**src/rtl/mcs4_clkgen_if.sv**
```systemverilog
// Control and clock-output bundle of the MCS-4 two-phase clock generator.
// master: the controlling side (drives run/poc_req, observes the clocks).
// slave:  the clock generator itself.
interface mcs4_clkgen_if;
  logic run;
  logic poc_req;
  logic clk1;
  logic clk2;
  logic poc;
  logic period_strobe;
  logic running;

  modport master (
    output run, poc_req,
    input  clk1, clk2, poc, period_strobe, running
  );

  modport slave (
    input  run, poc_req,
    output clk1, clk2, poc, period_strobe, running
  );
endinterface

```
**src/rtl/mcs4_clkgen.sv**
```systemverilog
// MCS-4 two-phase non-overlapping clock generator with power-on-clear.
// A five-state FSM (IDLE, PH1, GAP1, PH2, GAP2) timed by one shared
// down-counter produces clk1/clk2. All outputs come straight from flops
// whose next values are decoded from the next FSM state.
module mcs4_clkgen #(
  parameter int CLK1_HIGH   = 6,
  parameter int GAP1        = 2,
  parameter int CLK2_HIGH   = 6,
  parameter int GAP2        = 2,
  parameter int POC_PERIODS = 64
) (
  input  logic          sysclk,
  input  logic          reset,
  mcs4_clkgen_if.slave  bus
);

  // Every phase and the POC length must be non-zero.
  if (CLK1_HIGH < 1 || GAP1 < 1 || CLK2_HIGH < 1 || GAP2 < 1 || POC_PERIODS < 1) begin : g_param_check
    $error("mcs4_clkgen: every timing parameter must be at least 1");
  end

  localparam int MAX_A  = (CLK1_HIGH > GAP1) ? CLK1_HIGH : GAP1;
  localparam int MAX_B  = (CLK2_HIGH > GAP2) ? CLK2_HIGH : GAP2;
  localparam int MAX_PH = (MAX_A > MAX_B) ? MAX_A : MAX_B;
  localparam int CNT_W  = $clog2(MAX_PH + 1);
  localparam int POC_W  = $clog2(POC_PERIODS + 1);

  localparam logic [CNT_W-1:0] CLK1_LD = CNT_W'(CLK1_HIGH - 1);
  localparam logic [CNT_W-1:0] GAP1_LD = CNT_W'(GAP1 - 1);
  localparam logic [CNT_W-1:0] CLK2_LD = CNT_W'(CLK2_HIGH - 1);
  localparam logic [CNT_W-1:0] GAP2_LD = CNT_W'(GAP2 - 1);
  localparam logic [POC_W-1:0] POC_MAX = POC_W'(POC_PERIODS);

  typedef enum logic [2:0] {
    S_IDLE = 3'd0,
    S_PH1  = 3'd1,
    S_GAP1 = 3'd2,
    S_PH2  = 3'd3,
    S_GAP2 = 3'd4
  } state_t;

  state_t             state_q, state_d;
  logic [CNT_W-1:0]   cnt_q, cnt_d;
  logic [POC_W-1:0]   poc_cnt_q, poc_cnt_d;
  logic               valid_q, valid_d;   // current period began at or after the last poc_req
  logic               poc_q, poc_d;
  logic               clk1_q, clk1_d;
  logic               clk2_q, clk2_d;
  logic               strobe_q, strobe_d;
  logic               running_q, running_d;
  logic               period_done;

  // State register, phase counter, POC bookkeeping and output flops.
  always_ff @(posedge sysclk) begin
    if (reset) begin
      state_q   <= S_IDLE;
      cnt_q     <= '0;
      poc_cnt_q <= '0;
      valid_q   <= 1'b0;
      poc_q     <= 1'b1;
      clk1_q    <= 1'b0;
      clk2_q    <= 1'b0;
      strobe_q  <= 1'b0;
      running_q <= 1'b0;
    end else begin
      state_q   <= state_d;
      cnt_q     <= cnt_d;
      poc_cnt_q <= poc_cnt_d;
      valid_q   <= valid_d;
      poc_q     <= poc_d;
      clk1_q    <= clk1_d;
      clk2_q    <= clk2_d;
      strobe_q  <= strobe_d;
      running_q <= running_d;
    end
  end

  // Next-state logic: each phase lasts (load + 1) cycles; run is only
  // consulted in IDLE and at the end of GAP2, so periods never truncate.
  always_comb begin
    state_d = state_q;
    cnt_d   = cnt_q;
    unique case (state_q)
      S_IDLE: begin
        cnt_d = '0;
        if (bus.run) begin
          state_d = S_PH1;
          cnt_d   = CLK1_LD;
        end
      end
      S_PH1: begin
        if (cnt_q == '0) begin
          state_d = S_GAP1;
          cnt_d   = GAP1_LD;
        end else begin
          cnt_d = cnt_q - 1'b1;
        end
      end
      S_GAP1: begin
        if (cnt_q == '0) begin
          state_d = S_PH2;
          cnt_d   = CLK2_LD;
        end else begin
          cnt_d = cnt_q - 1'b1;
        end
      end
      S_PH2: begin
        if (cnt_q == '0) begin
          state_d = S_GAP2;
          cnt_d   = GAP2_LD;
        end else begin
          cnt_d = cnt_q - 1'b1;
        end
      end
      S_GAP2: begin
        if (cnt_q == '0) begin
          if (bus.run) begin
            state_d = S_PH1;
            cnt_d   = CLK1_LD;
          end else begin
            state_d = S_IDLE;
            cnt_d   = '0;
          end
        end else begin
          cnt_d = cnt_q - 1'b1;
        end
      end
      default: begin
        state_d = S_IDLE;
        cnt_d   = '0;
      end
    endcase
  end

  // Clock outputs decoded from the next state so they are registered.
  always_comb begin
    clk1_d      = (state_d == S_PH1);
    clk2_d      = (state_d == S_PH2);
    running_d   = (state_d != S_IDLE);
    strobe_d    = (state_d == S_PH1) && (state_q != S_PH1);
    period_done = (state_q == S_GAP2) && (cnt_q == '0);
  end

  // POC: count whole periods begun after the last request; release poc on a clk1 rise.
  always_comb begin
    poc_cnt_d = poc_cnt_q;
    valid_d   = valid_q;
    poc_d     = poc_q;
    if (period_done && valid_q && (poc_cnt_q != POC_MAX)) begin
      poc_cnt_d = poc_cnt_q + 1'b1;
    end
    // A period starting on this edge lies entirely after any request seen now.
    if (strobe_d) begin
      valid_d = 1'b1;
    end else if (bus.poc_req) begin
      valid_d = 1'b0;
    end
    if (bus.poc_req) begin
      poc_cnt_d = '0;
      poc_d     = 1'b1;
    end else if (poc_q && strobe_d && (poc_cnt_d == POC_MAX)) begin
      poc_d = 1'b0;
    end
  end

  assign bus.clk1          = clk1_q;
  assign bus.clk2          = clk2_q;
  assign bus.poc           = poc_q;
  assign bus.period_strobe = strobe_q;
  assign bus.running       = running_q;

endmodule

```
**src/flat_wrapper.sv**
```systemverilog
// flat-port wrapper written by rule: the top's interface ports become plain ports
module mcs4_clkgen_flat 
#(
  parameter int CLK1_HIGH   = 6,
  parameter int GAP1        = 2,
  parameter int CLK2_HIGH   = 6,
  parameter int GAP2        = 2,
  parameter int POC_PERIODS = 64
)
  (sysclk, reset, bus_run, bus_poc_req, bus_clk1, bus_clk2, bus_poc, bus_period_strobe, bus_running);
  mcs4_clkgen_if bus_i ();
  input  logic sysclk;
  input  logic reset;
  input wire logic [$bits(bus_i.run)-1:0] bus_run;
  input wire logic [$bits(bus_i.poc_req)-1:0] bus_poc_req;
  output wire logic [$bits(bus_i.clk1)-1:0] bus_clk1;
  output wire logic [$bits(bus_i.clk2)-1:0] bus_clk2;
  output wire logic [$bits(bus_i.poc)-1:0] bus_poc;
  output wire logic [$bits(bus_i.period_strobe)-1:0] bus_period_strobe;
  output wire logic [$bits(bus_i.running)-1:0] bus_running;
  assign bus_i.run = bus_run;
  assign bus_i.poc_req = bus_poc_req;
  assign bus_clk1 = bus_i.clk1;
  assign bus_clk2 = bus_i.clk2;
  assign bus_poc = bus_i.poc;
  assign bus_period_strobe = bus_i.period_strobe;
  assign bus_running = bus_i.running;
  mcs4_clkgen #(.CLK1_HIGH(CLK1_HIGH), .GAP1(GAP1), .CLK2_HIGH(CLK2_HIGH), .GAP2(GAP2), .POC_PERIODS(POC_PERIODS)) u_core (.sysclk(sysclk), .reset(reset), .bus(bus_i));
endmodule
```
**config.mk**
```make
export PLATFORM = ihp-sg13g2
export DESIGN_NAME = mcs4_clkgen_flat
export DESIGN_NICKNAME = d
export VERILOG_FILES = /design/src/rtl/mcs4_clkgen_if.sv /design/src/rtl/mcs4_clkgen.sv /design/src/flat_wrapper.sv
export SDC_FILE = /design/constraint.sdc
export NUM_CORES = 1
export LEC_CHECK = 0
export ABC_CLOCK_PERIOD_IN_PS = 1740
export BUFFER_PORTS_ARGS = -buffer_cell sg13g2_buf_2
export CAP_MARGIN = 20
export CORE_UTILIZATION = 35
export CTS_CLUSTER_SIZE = 7
export DETAILED_ROUTE_END_ITERATION = 6
export GPL_TIMING_DRIVEN = 1
export HOLD_SLACK_MARGIN = 0.12
export SLEW_MARGIN = 25
export SYNTH_ARGS = -nofsm -noshare
export SYNTH_HDL_FRONTEND = slang
export SYNTH_SLANG_ARGS = --single-unit
```
**constraint.sdc**
```tcl
create_clock -name sysclk -period 1.74 [get_ports sysclk]
set_input_delay 0.261 -clock sysclk [delete_from_list [all_inputs] [get_ports sysclk]]
set_output_delay 0.261 -clock sysclk [all_outputs]
set_load 0.05 [all_outputs]
```
# After elaboration in Yosys (flattened, before gate mapping)
# Index checks and enable logic that the tools add are counted.
# Widths: inputs -> output; s select.
dict set report op_classes {
  reduce_logical 12
  mux 15
  n_div 0
  order_cmp 0
  n_addsub 2
  bitwise_logic 0
  n_shift 0
  eq_ne 9
  n_mul 0
}
# operator count
set ops {}
lappend ops {{$mux 3} 9}
lappend ops {{$pmux 3 s5} 1}
lappend ops {{$pmux 3 s4} 1}
lappend ops {{$eq 3x2->1 const B} 3}
lappend ops {{$add 7x1->7 const B} 1}
lappend ops {{$eq 7x7->1 const B} 1}
lappend ops {{$mux 7} 1}
lappend ops {{$ne 7x7->1 const B} 1}
lappend ops {{$eq 3x1->1 const B} 2}
lappend ops {{$logic_and 1x1->1} 6}
lappend ops {{$logic_not 3->1} 2}
lappend ops {{$reduce_or 2->1} 2}
lappend ops {{$eq 3x3->1 const B} 1}
lappend ops {{$mux 1} 3}
lappend ops {{$ne 3x1->1 const B} 1}
lappend ops {{$reduce_bool 3->1} 1}
lappend ops {{$sub 3x1->3 const B} 1}
lappend ops {{$reduce_bool 2->1} 1}
dict set report word_totals {
  romBits 0
  latchBits 0
  ramBits 0
  n_memories 0
  word_cells 47
  regBits 19
  inputBits 4
}

# Logic depth before layout (Yosys ltp)
# Gate-level depths: netlist of the first run.
dict set report logic_depth {
  ltp_word 7
  mapped_depth 6
  ltp_nobuf 5
}

# Worst setup path before layout of the first run
# Ideal clock, no wire load.
dict set report synth_timing {
  kind {register to register}
  startpoint {reg u_core.cnt_q[0]}
  endpoint {reg u_core.poc_q, in the netlist u_core.bus.poc}
  path_slack_ns 0.665
  stages_incl_launch_ff 6
  required_time_ns 1.609
  path_buffers 0
  synth_period_minus_slack_ns 1.075
  t_arrival_ns 0.944
  path_cell_list {dfrbpq_1 > nor3_2 > and4_1 > xnor2_1 > nor4_1 > a22oi_1}
}
dict set report synth_between {
  elab_chain_cells 7
  word_cells_on_any_way 15
  classes_between {eq/ne: 2; mux: 6; reduce/logical: 7}
}
# item line
set synth_lines {}
lappend synth_lines {{from (decl)} mcs4_clkgen.sv:43} ;# logic [CNT_W-1:0] cnt_q, cnt_d;
lappend synth_lines {{from (signal assigned)} mcs4_clkgen.sv:67} ;# cnt_q <= cnt_d;
lappend synth_lines {{$logic_not 3->1 (*)} n/a}
lappend synth_lines {{$mux 3 (tied with other cells)} mcs4_clkgen.sv:116} ;# if (cnt_q == '0) begin
lappend synth_lines {{$pmux 3 s5 / $logic_and 1x1->1 (equally long branches)} {mcs4_clkgen.sv:83, mcs4_clkgen.sv:149}}
lappend synth_lines {{$eq 3x1->1 / $logic_and 1x1->1 (equally long branches)} {mcs4_clkgen.sv:140, mcs4_clkgen.sv:149}}
lappend synth_lines {{$logic_and 1x1->1 / $mux 7 (equally long branches)} {mcs4_clkgen.sv:140, mcs4_clkgen.sv:149}}
lappend synth_lines {{$logic_and 1x1->1 / $eq 7x7->1 (equally long branches)} mcs4_clkgen.sv:161} ;# end else if (poc_q && strobe_d && (poc_cnt_d == POC_MAX)) begin
lappend synth_lines {{$logic_and 1x1->1 (*)} mcs4_clkgen.sv:161}
lappend synth_lines {{to (signal assigned)} mcs4_clkgen.sv:70} ;# poc_q <= poc_d;
lappend synth_lines {{to (decl)} mcs4_clkgen.sv:46} ;# logic poc_q, poc_d;
# Mark *: on every way between the ends. The rest lies on a longest branch, timed or not.
# A chain may end at the register's enable or synchronous reset.

# Worst setup path after layout of the first run
# Ends and elaborated chain as after synthesis.

==> reports/qor.txt, run 1 <==
===============================================================================
Largest area contributor in the synthesized netlist                sg13g2_dfrbpq_1
Total number of nets in the final design                                    147
Number of buffers inserted to repair setup after CTS                          0
Primary FF master, synth                                           sg13g2_dfrbpq_1
Count of vias placed by the detailed router                                 798
Number of nets with antenna violations after detailed routing                 0
Area share of the leading cell type in the synthesized netlist            51.9%
Data required, critical path                                            1.80 ns
Std-Cell Rows                                                                18
Global-route total usage across every layer                               3.63%
Die outline area                                                     11400 um^2
Count of endpoints failing setup in the final report                          0
Drt via density                                                            5.62
Number of endpoints with negative hold slack in the final report              0
Worst hold slack                                                       0.230 ns
Metal2 capacity usage during global routing                               9.34%
Maximum number of pins on one net before global-route repair                  9
Worst endpoint data arrival time                                        1.14 ns
Cell chosen for the clock root                                     sg13g2_buf_4
H-tree depth reported by CTS                                                  2
Crit start category                                                        flop
Post-synthesis area per instance                                      16.3 um^2
Clock-pin slew on the worst setup and hold paths                        0.04 ns
Number of sinks handled by clock tree synthesis                              19
Post-synthesis instance area                                          1790 um^2
Delay of the slowest cell on the worst path                             0.23 ns
Worst rel slew slack                                                      91.7%
Post-route fraction of the period consumed by the critical path           62.0%
Antenna violations before repair                                              0
Area fraction in and, or, nand and nor cells after synthesis              27.8%
Number of flip-flops and latches in the synthesized netlist                  19
GRT Max-Usage Layer                                                      Metal2
Final global-route overflow total                                             0
Lkg Pwr                                                                  177 nW
Distinct cell type count of the synthesized netlist                          28
Std-Cell Core Area                                                    4830 um^2
Drt first-iter violations                                                    47
Grt Metal3 use                                                            5.61%
Largest vdd supply drop                                                 4.04 mV
Critical path endpoint category                                            flop
Post-Route Setup TNS                                                       0 ns
Proportion of synthesized area in mux cells                               1.01%
Max-capacitance violation count                                               0
Hold buffer count at cts                                                      0
Number of input and output port buffers inserted                              8
Effective utilization at floorplan                                        37.1%
Number of buffers inserted during clock tree synthesis                        5
Overall die height                                                       107 um
Wirelength, routed                                                      2630 um
Power density of the placed cells                                   517 nW/um^2
Cell Chain, Critical Path                                          nor3_2 > and4_1 > xnor2_1 > nor4_1 > a22oi_1
Type of the worst min-delay path                                         in2reg
Proportion of synthesized chip area in sequential cells                   51.9%
Share of post-route cells with drive strength above 1                     10.6%
# DRC                                                                         0
Area Overhead vs Synth                                                    15.5%
Cell with the most instances after synthesis                       sg13g2_dfrbpq_1
Post-synthesis xor/xnor area fraction                                     6.47%
Final estimated routing congestion in global placement                    0.452
Wirelength per Cell                                                     18.5 um
Antenna diode count                                                           0
Number of warnings printed during yosys synthesis                             1
Chip Width                                                               107 um
Slowest cell on the critical path                                  sg13g2_and4_1
Final slew viol count                                                         0
TritonCTS clock tree                                                      built
Worst Setup Path Type                                                   reg2reg
Transition at the pin with the smallest max-transition slack           0.209 ns
Leading cell types by total area after synthesis                   sg13g2_dfrbpq_1 52%, sg13g2_nor2_1 6.5%, sg13g2_xnor2_1 4.9%, sg13g2_o21ai_1 3.0%, sg13g2_nand2_1 2.8%
Time the worst path needs with I/O delays and setup                     1.08 ns
Detailed Place HPWL                                                     2080 um
Hold depth                                                                    2
Peak clock frequency supported by timing                              0.927 GHz
Pre-Repair DR Iteration Count                                                 4
Well-tap cell count                                                           0
First-pass GRT wire length                                              4360 um
Filler cell count                                                           310
Share of the synthesized area in compound gates (AO/OA/AOI/OAI)           8.49%
Largest family of logic cells by synthesized area                  simple AND/OR/NAND/NOR gates
RSZ-0062 raised after global routing                                         no
Result of the run                                                     completed
Top-level port count                                                          9
Most frequent cells after synthesis                                19 x sg13g2_dfrbpq_1, 16 x sg13g2_nor2_1, 7 x sg13g2_inv_1, 7 x sg13g2_nand2_1
Via count of the first global-routing pass                                  783
Synthesized instance count                                                  110
Global Route Metal4 Usage                                                    0%
R2R depth                                                                     5
Fin Clk Skew                                                         0.00275 ns
CP max FO                                                                     6
Maximum root-to-sink buffer count                                             2
Number of max-fanout violations in the final report                           0
CTS-repair resized insts                                                      0
Clock network latency to the later pin of the worst-skew pair           0.18 ns
===============================================================================
## path summary, 6_finish.rpt
check                       start                 to  slack (ns)
setup / recovery  u_core.cnt_q[0]     u_core.bus.poc        0.66
hold / removal              reset  u_core.state_q[1]        0.23
setup reg to reg  u_core.cnt_q[0]     u_core.bus.poc        0.66
hold reg to reg    u_core.bus.poc     u_core.bus.poc        0.30
## placed cells by master (no fill, tap or decap), types with 3 or more instances in the layout
cell              n
sg13g2_dfrbpq_1  19
sg13g2_tiehi     19
sg13g2_nor2_1    16
sg13g2_inv_1      8
sg13g2_buf_2      8
sg13g2_nand2_1    7
sg13g2_xnor2_1    6
sg13g2_o21ai_1    6
sg13g2_a21oi_1    5
sg13g2_buf_4      5
sg13g2_nand4_1    4
sg13g2_and2_1     4
sg13g2_nand3_1    4
sg13g2_nor3_1     4
sg13g2_buf_1      4
sg13g2_or2_1      3
sg13g2_nor4_1     3
## layout make-up
| class | instances | area, um^2 | area share (%) |
|---|---|---|---|
| clock buffers | 5 | 72.6 | 3.50 |
| tie cells | 19 | 138 | 6.66 |
| clock inverters | 1 | 5.44 | 0.263 |
| multi-input cells | 79 | 786 | 37.9 |
| repair buffers | 12 | 102 | 4.90 |
| flip-flops and latches | 19 | 931 | 44.9 |
| inverters | 7 | 38.1 | 1.84 |
## sequential cells by signal (all words and copies together) (netlist names)
signal	count
u_core.bus.running	1
u_core.cnt_q	3
u_core.poc_cnt_q	7
u_core.bus.clk2	1
u_core.bus.clk1	1
u_core.valid_q	1
u_core.bus.poc	1
u_core.state_q	3
u_core.bus.period_strobe	1
## worst max-delay path: cells and delay by family, from the launching register on
kind                      cells  cell delay, ns
and+or+nand+nor               3            0.55
DFF                           1            0.22
AOI/OAI and AO/OA             1            0.08
xor gates and xnor gates      1            0.10
## power breakdown
group	internal, W	switching [W]
clock network	0.000107	0.0000939
logic	0.0000706	0.000118
registers	0.000651	0.0000303
total	0.000829	0.000242
## logic make-up after synthesis
logic type	count (synthesis)
compound gates	15
mux	1
other cells	1
simple gates	55
xor+xnor	8
flops	19
buf+inv	11
## layer usage
metal | wire, um | vias to the layer above
Metal3 | 1150 | 14
Metal1 | - | 439
Metal2 | 1440 | 345
Metal5 | 0 | -
Metal4 | 39 | 0
## through the flow
step / power (W) / area, um^2 / setup WS [ns] / cells / utilization (%)
6_report: 0.00107 / 2070 / 0.661 / 142 / 42.9
5_1_grt: 0.00112 / 2070 / 0.566 / 142 / 42.9
4_1_cts: 0.00108 / 2070 / 0.675 / 142 / 42.9
3_5_place_dp: 0.000877 / 1990 / 0.685 / 136 / 41.3
3_3_place_gp: 0.000870 / 1990 / 0.703 / 136 / 41.3
2_1_floorplan: 0.000826 / 1930 / 0.665 / 128 / -
No activity file was read; power rests on OpenSTA's default activity.
==> run 2: changes to the inputs <==
- ABC_CLOCK_PERIOD_IN_PS: 1740 -> 1100
- clock period: 1.74 -> 1.1 ns (I/O delays scaled with it)
==> run 2 against run 1 <==
Against the previous run: combinational power is 84% higher; setup slack worse by 0.62 ns; register-to-register slack got worse by 0.62 ns; die area unchanged; routed wire length rose by 3.1%; count of clock-buffer cells in the layout unchanged; utilization grew 1.2 points; fmax up 2.1%; cell count grew 4.2%; global-route usage about the same; clock skew increased by 0.00090 ns.
==> reports/qor.txt, run 2 (synthesized netlist as in run 1, its figures left out) <==
===============================================================================
Result of the run                                                     completed
Std-Cell Rows                                                                18
Time the worst path needs with I/O delays and setup                     1.06 ns
Peak clock frequency supported by timing                              0.946 GHz
Clock-pin slew on the worst setup and hold paths                        0.04 ns
Detailed Place HPWL                                                     2060 um
Well-tap cell count                                                           0
Area Overhead vs Synth                                                    18.6%
Layout Utilization                                                        44.0%
Global-route total usage across every layer                               3.64%
Number of input and output port buffers inserted                              8
Wirelength per Cell                                                     18.3 um
Antenna diode count                                                           0
Cell Count, Final, Fillers Out                                              148
Std-Cell Core Area                                                    4830 um^2
Highest routed metal layer                                               Metal4
Lkg Pwr                                                                  174 nW
Area of all sequential standard cells                                  931 um^2
First-pass GRT wire length                                              4380 um
Cell chosen for the clock root                                     sg13g2_buf_4
Fin Clk Skew                                                         0.00365 ns
Commonest cells after routing, fill and taps aside                 19 x sg13g2_dfrbpq_1, 19 x sg13g2_tiehi, 16 x sg13g2_nor2_1
# DRC                                                                         0
Antenna violations before repair                                              0
Reg-to-reg critical path endpoint                                  u_core.bus.poc
H-tree depth reported by CTS                                                  2
Count of endpoints failing setup in the final report                          0
Metal2 layer wirelength in the final routing                            1460 um
Total number of nets in the final design                                    153
Number of endpoints with negative hold slack in the final report              0
CP max FO                                                                     5
Filler cell count                                                           308
Max-capacitance violation count                                               0
Number of sinks handled by clock tree synthesis                              19
Drt via density                                                            5.41
Largest vdd supply drop                                                 5.47 mV
Power density of the placed cells                                   809 nW/um^2
Number of nets with antenna violations after detailed routing                 0
Final slew viol count                                                         0
Routed wire length on Metal4                                             109 um
Placed Instances                                                            140
Largest registers                                                  u_core.poc_cnt_q x7, u_core.cnt_q x3, u_core.state_q x3
Count of vias placed by the detailed router                                 800
Maximum root-to-sink buffer count                                             2
TritonCTS clock tree                                                      built
Reg-to-reg critical path startpoint                                u_core.cnt_q[0]
Worst Setup Path Type                                                   reg2reg
Transition at the pin with the smallest max-transition slack           0.210 ns
Effective utilization at floorplan                                        37.1%
Crit start category                                                        flop
Number of flip-flops under the largest register name                          7
Chip Width                                                               107 um
Worst endpoint data arrival time                                        1.12 ns
R2R depth                                                                     6
Capture endpoint of the worst hold path                            u_core.state_q[1]
Number of max-fanout violations in the final report                           0
Hold buffer count at cts                                                      0
Critical path endpoint category                                            flop
Clock network latency to the later pin of the worst-skew pair           0.19 ns
Hold depth                                                                    2
Detail Route Metal3 WL                                                  1150 um
Post-Route Setup TNS                                                       0 ns
Final global-route overflow total                                             0
Startpoint of the most critical hold path                                 reset
Multi-input combinational cell area                                    797 um^2
Die outline area                                                     11400 um^2
Wirelength, routed                                                      2710 um
Largest Register                                                   u_core.poc_cnt_q
Overall die height                                                       107 um
Number of buffers inserted during clock tree synthesis                        5
Post-route fraction of the period consumed by the critical path           96.1%
Pre-Repair DR Iteration Count                                                 4
Worst rel slew slack                                                      91.6%
Register-to-register setup slack                                        0.04 ns
Via count of the first global-routing pass                                  778
Share of post-route cells with drive strength above 1                     11.5%
Data required, critical path                                            1.16 ns
Final estimated routing congestion in global placement                    0.452
Maximum number of pins on one net before global-route repair                  9
Top-level port count                                                          9
Drt first-iter violations                                                    91
Type of the worst min-delay path                                         in2reg
===============================================================================
## run 2: per-layer routing
layer,track usage (%),vias to the layer above
Metal1,-,446
Metal2,9.51,333
Metal3,5.55,21
Metal4,0,0
Metal5,0,-
## run 2: worst max-delay path by stage
stage | startpoint | end | depth (start not counted) | slack [ns]
after floorplan | u_core.cnt_q[0] | u_core.bus.poc | 5 | 0.02
after global placement | u_core.cnt_q[0] | u_core.bus.poc | 6 | 0.10
after detailed placement | u_core.cnt_q[1] | u_core.bus.poc | 5 | 0.04
after CTS | u_core.cnt_q[1] | u_core.bus.poc | 5 | 0.02
after global routing | u_core.cnt_q[0] | u_core.bus.poc | 6 | -0.02
final | u_core.cnt_q[0] | u_core.bus.poc | 6 | 0.04
## run 2: metrics by stage
step	power, W	setup slack (ns)	hold WS [ns]	area (um^2)
2_1_floorplan	0.00131	0.0248	0.274	1930
3_3_place_gp	0.00139	0.101	0.296	2020
3_5_place_dp	0.00140	0.0444	0.296	2020
4_1_cts	0.00173	0.0221	0.137	2100
5_1_grt	0.00181	-0.0206	0.130	2130
6_report	0.00172	0.0430	0.145	2130
## run 2: report_power, final
group / switching (W) / internal (W)
Clock: 0.000153 / 0.000170
Sequential: 0.0000248 / 0.00103
Combinational: 0.000220 / 0.000125
## run 2: worst max-delay path, stage by stage (launching register included)
cell,delay [ns]
sg13g2_dfrbpq_1,0.19
sg13g2_buf_1,0.11
sg13g2_or3_1,0.18
sg13g2_nand2_1,0.09
sg13g2_nand4_1,0.17
sg13g2_nor4_2,0.12
sg13g2_a22oi_1,0.07
## run 2: what timing repair did
action | 4_1_cts | 5_1_grt
endpoints found under the setup margin | 0 | 4
gates resized for setup | 0 | 1
setup buffers | 0 | 2
## run 2: layout make-up
type,count,area share (%)
Tie cell,19,6.48
Clock buffer,5,3.41
Sequential cell,19,43.7
Inverter,7,1.79
Timing Repair Buffer,18,6.91
Multi-Input combinational cell,79,37.4
Clock inverter,1,0.256
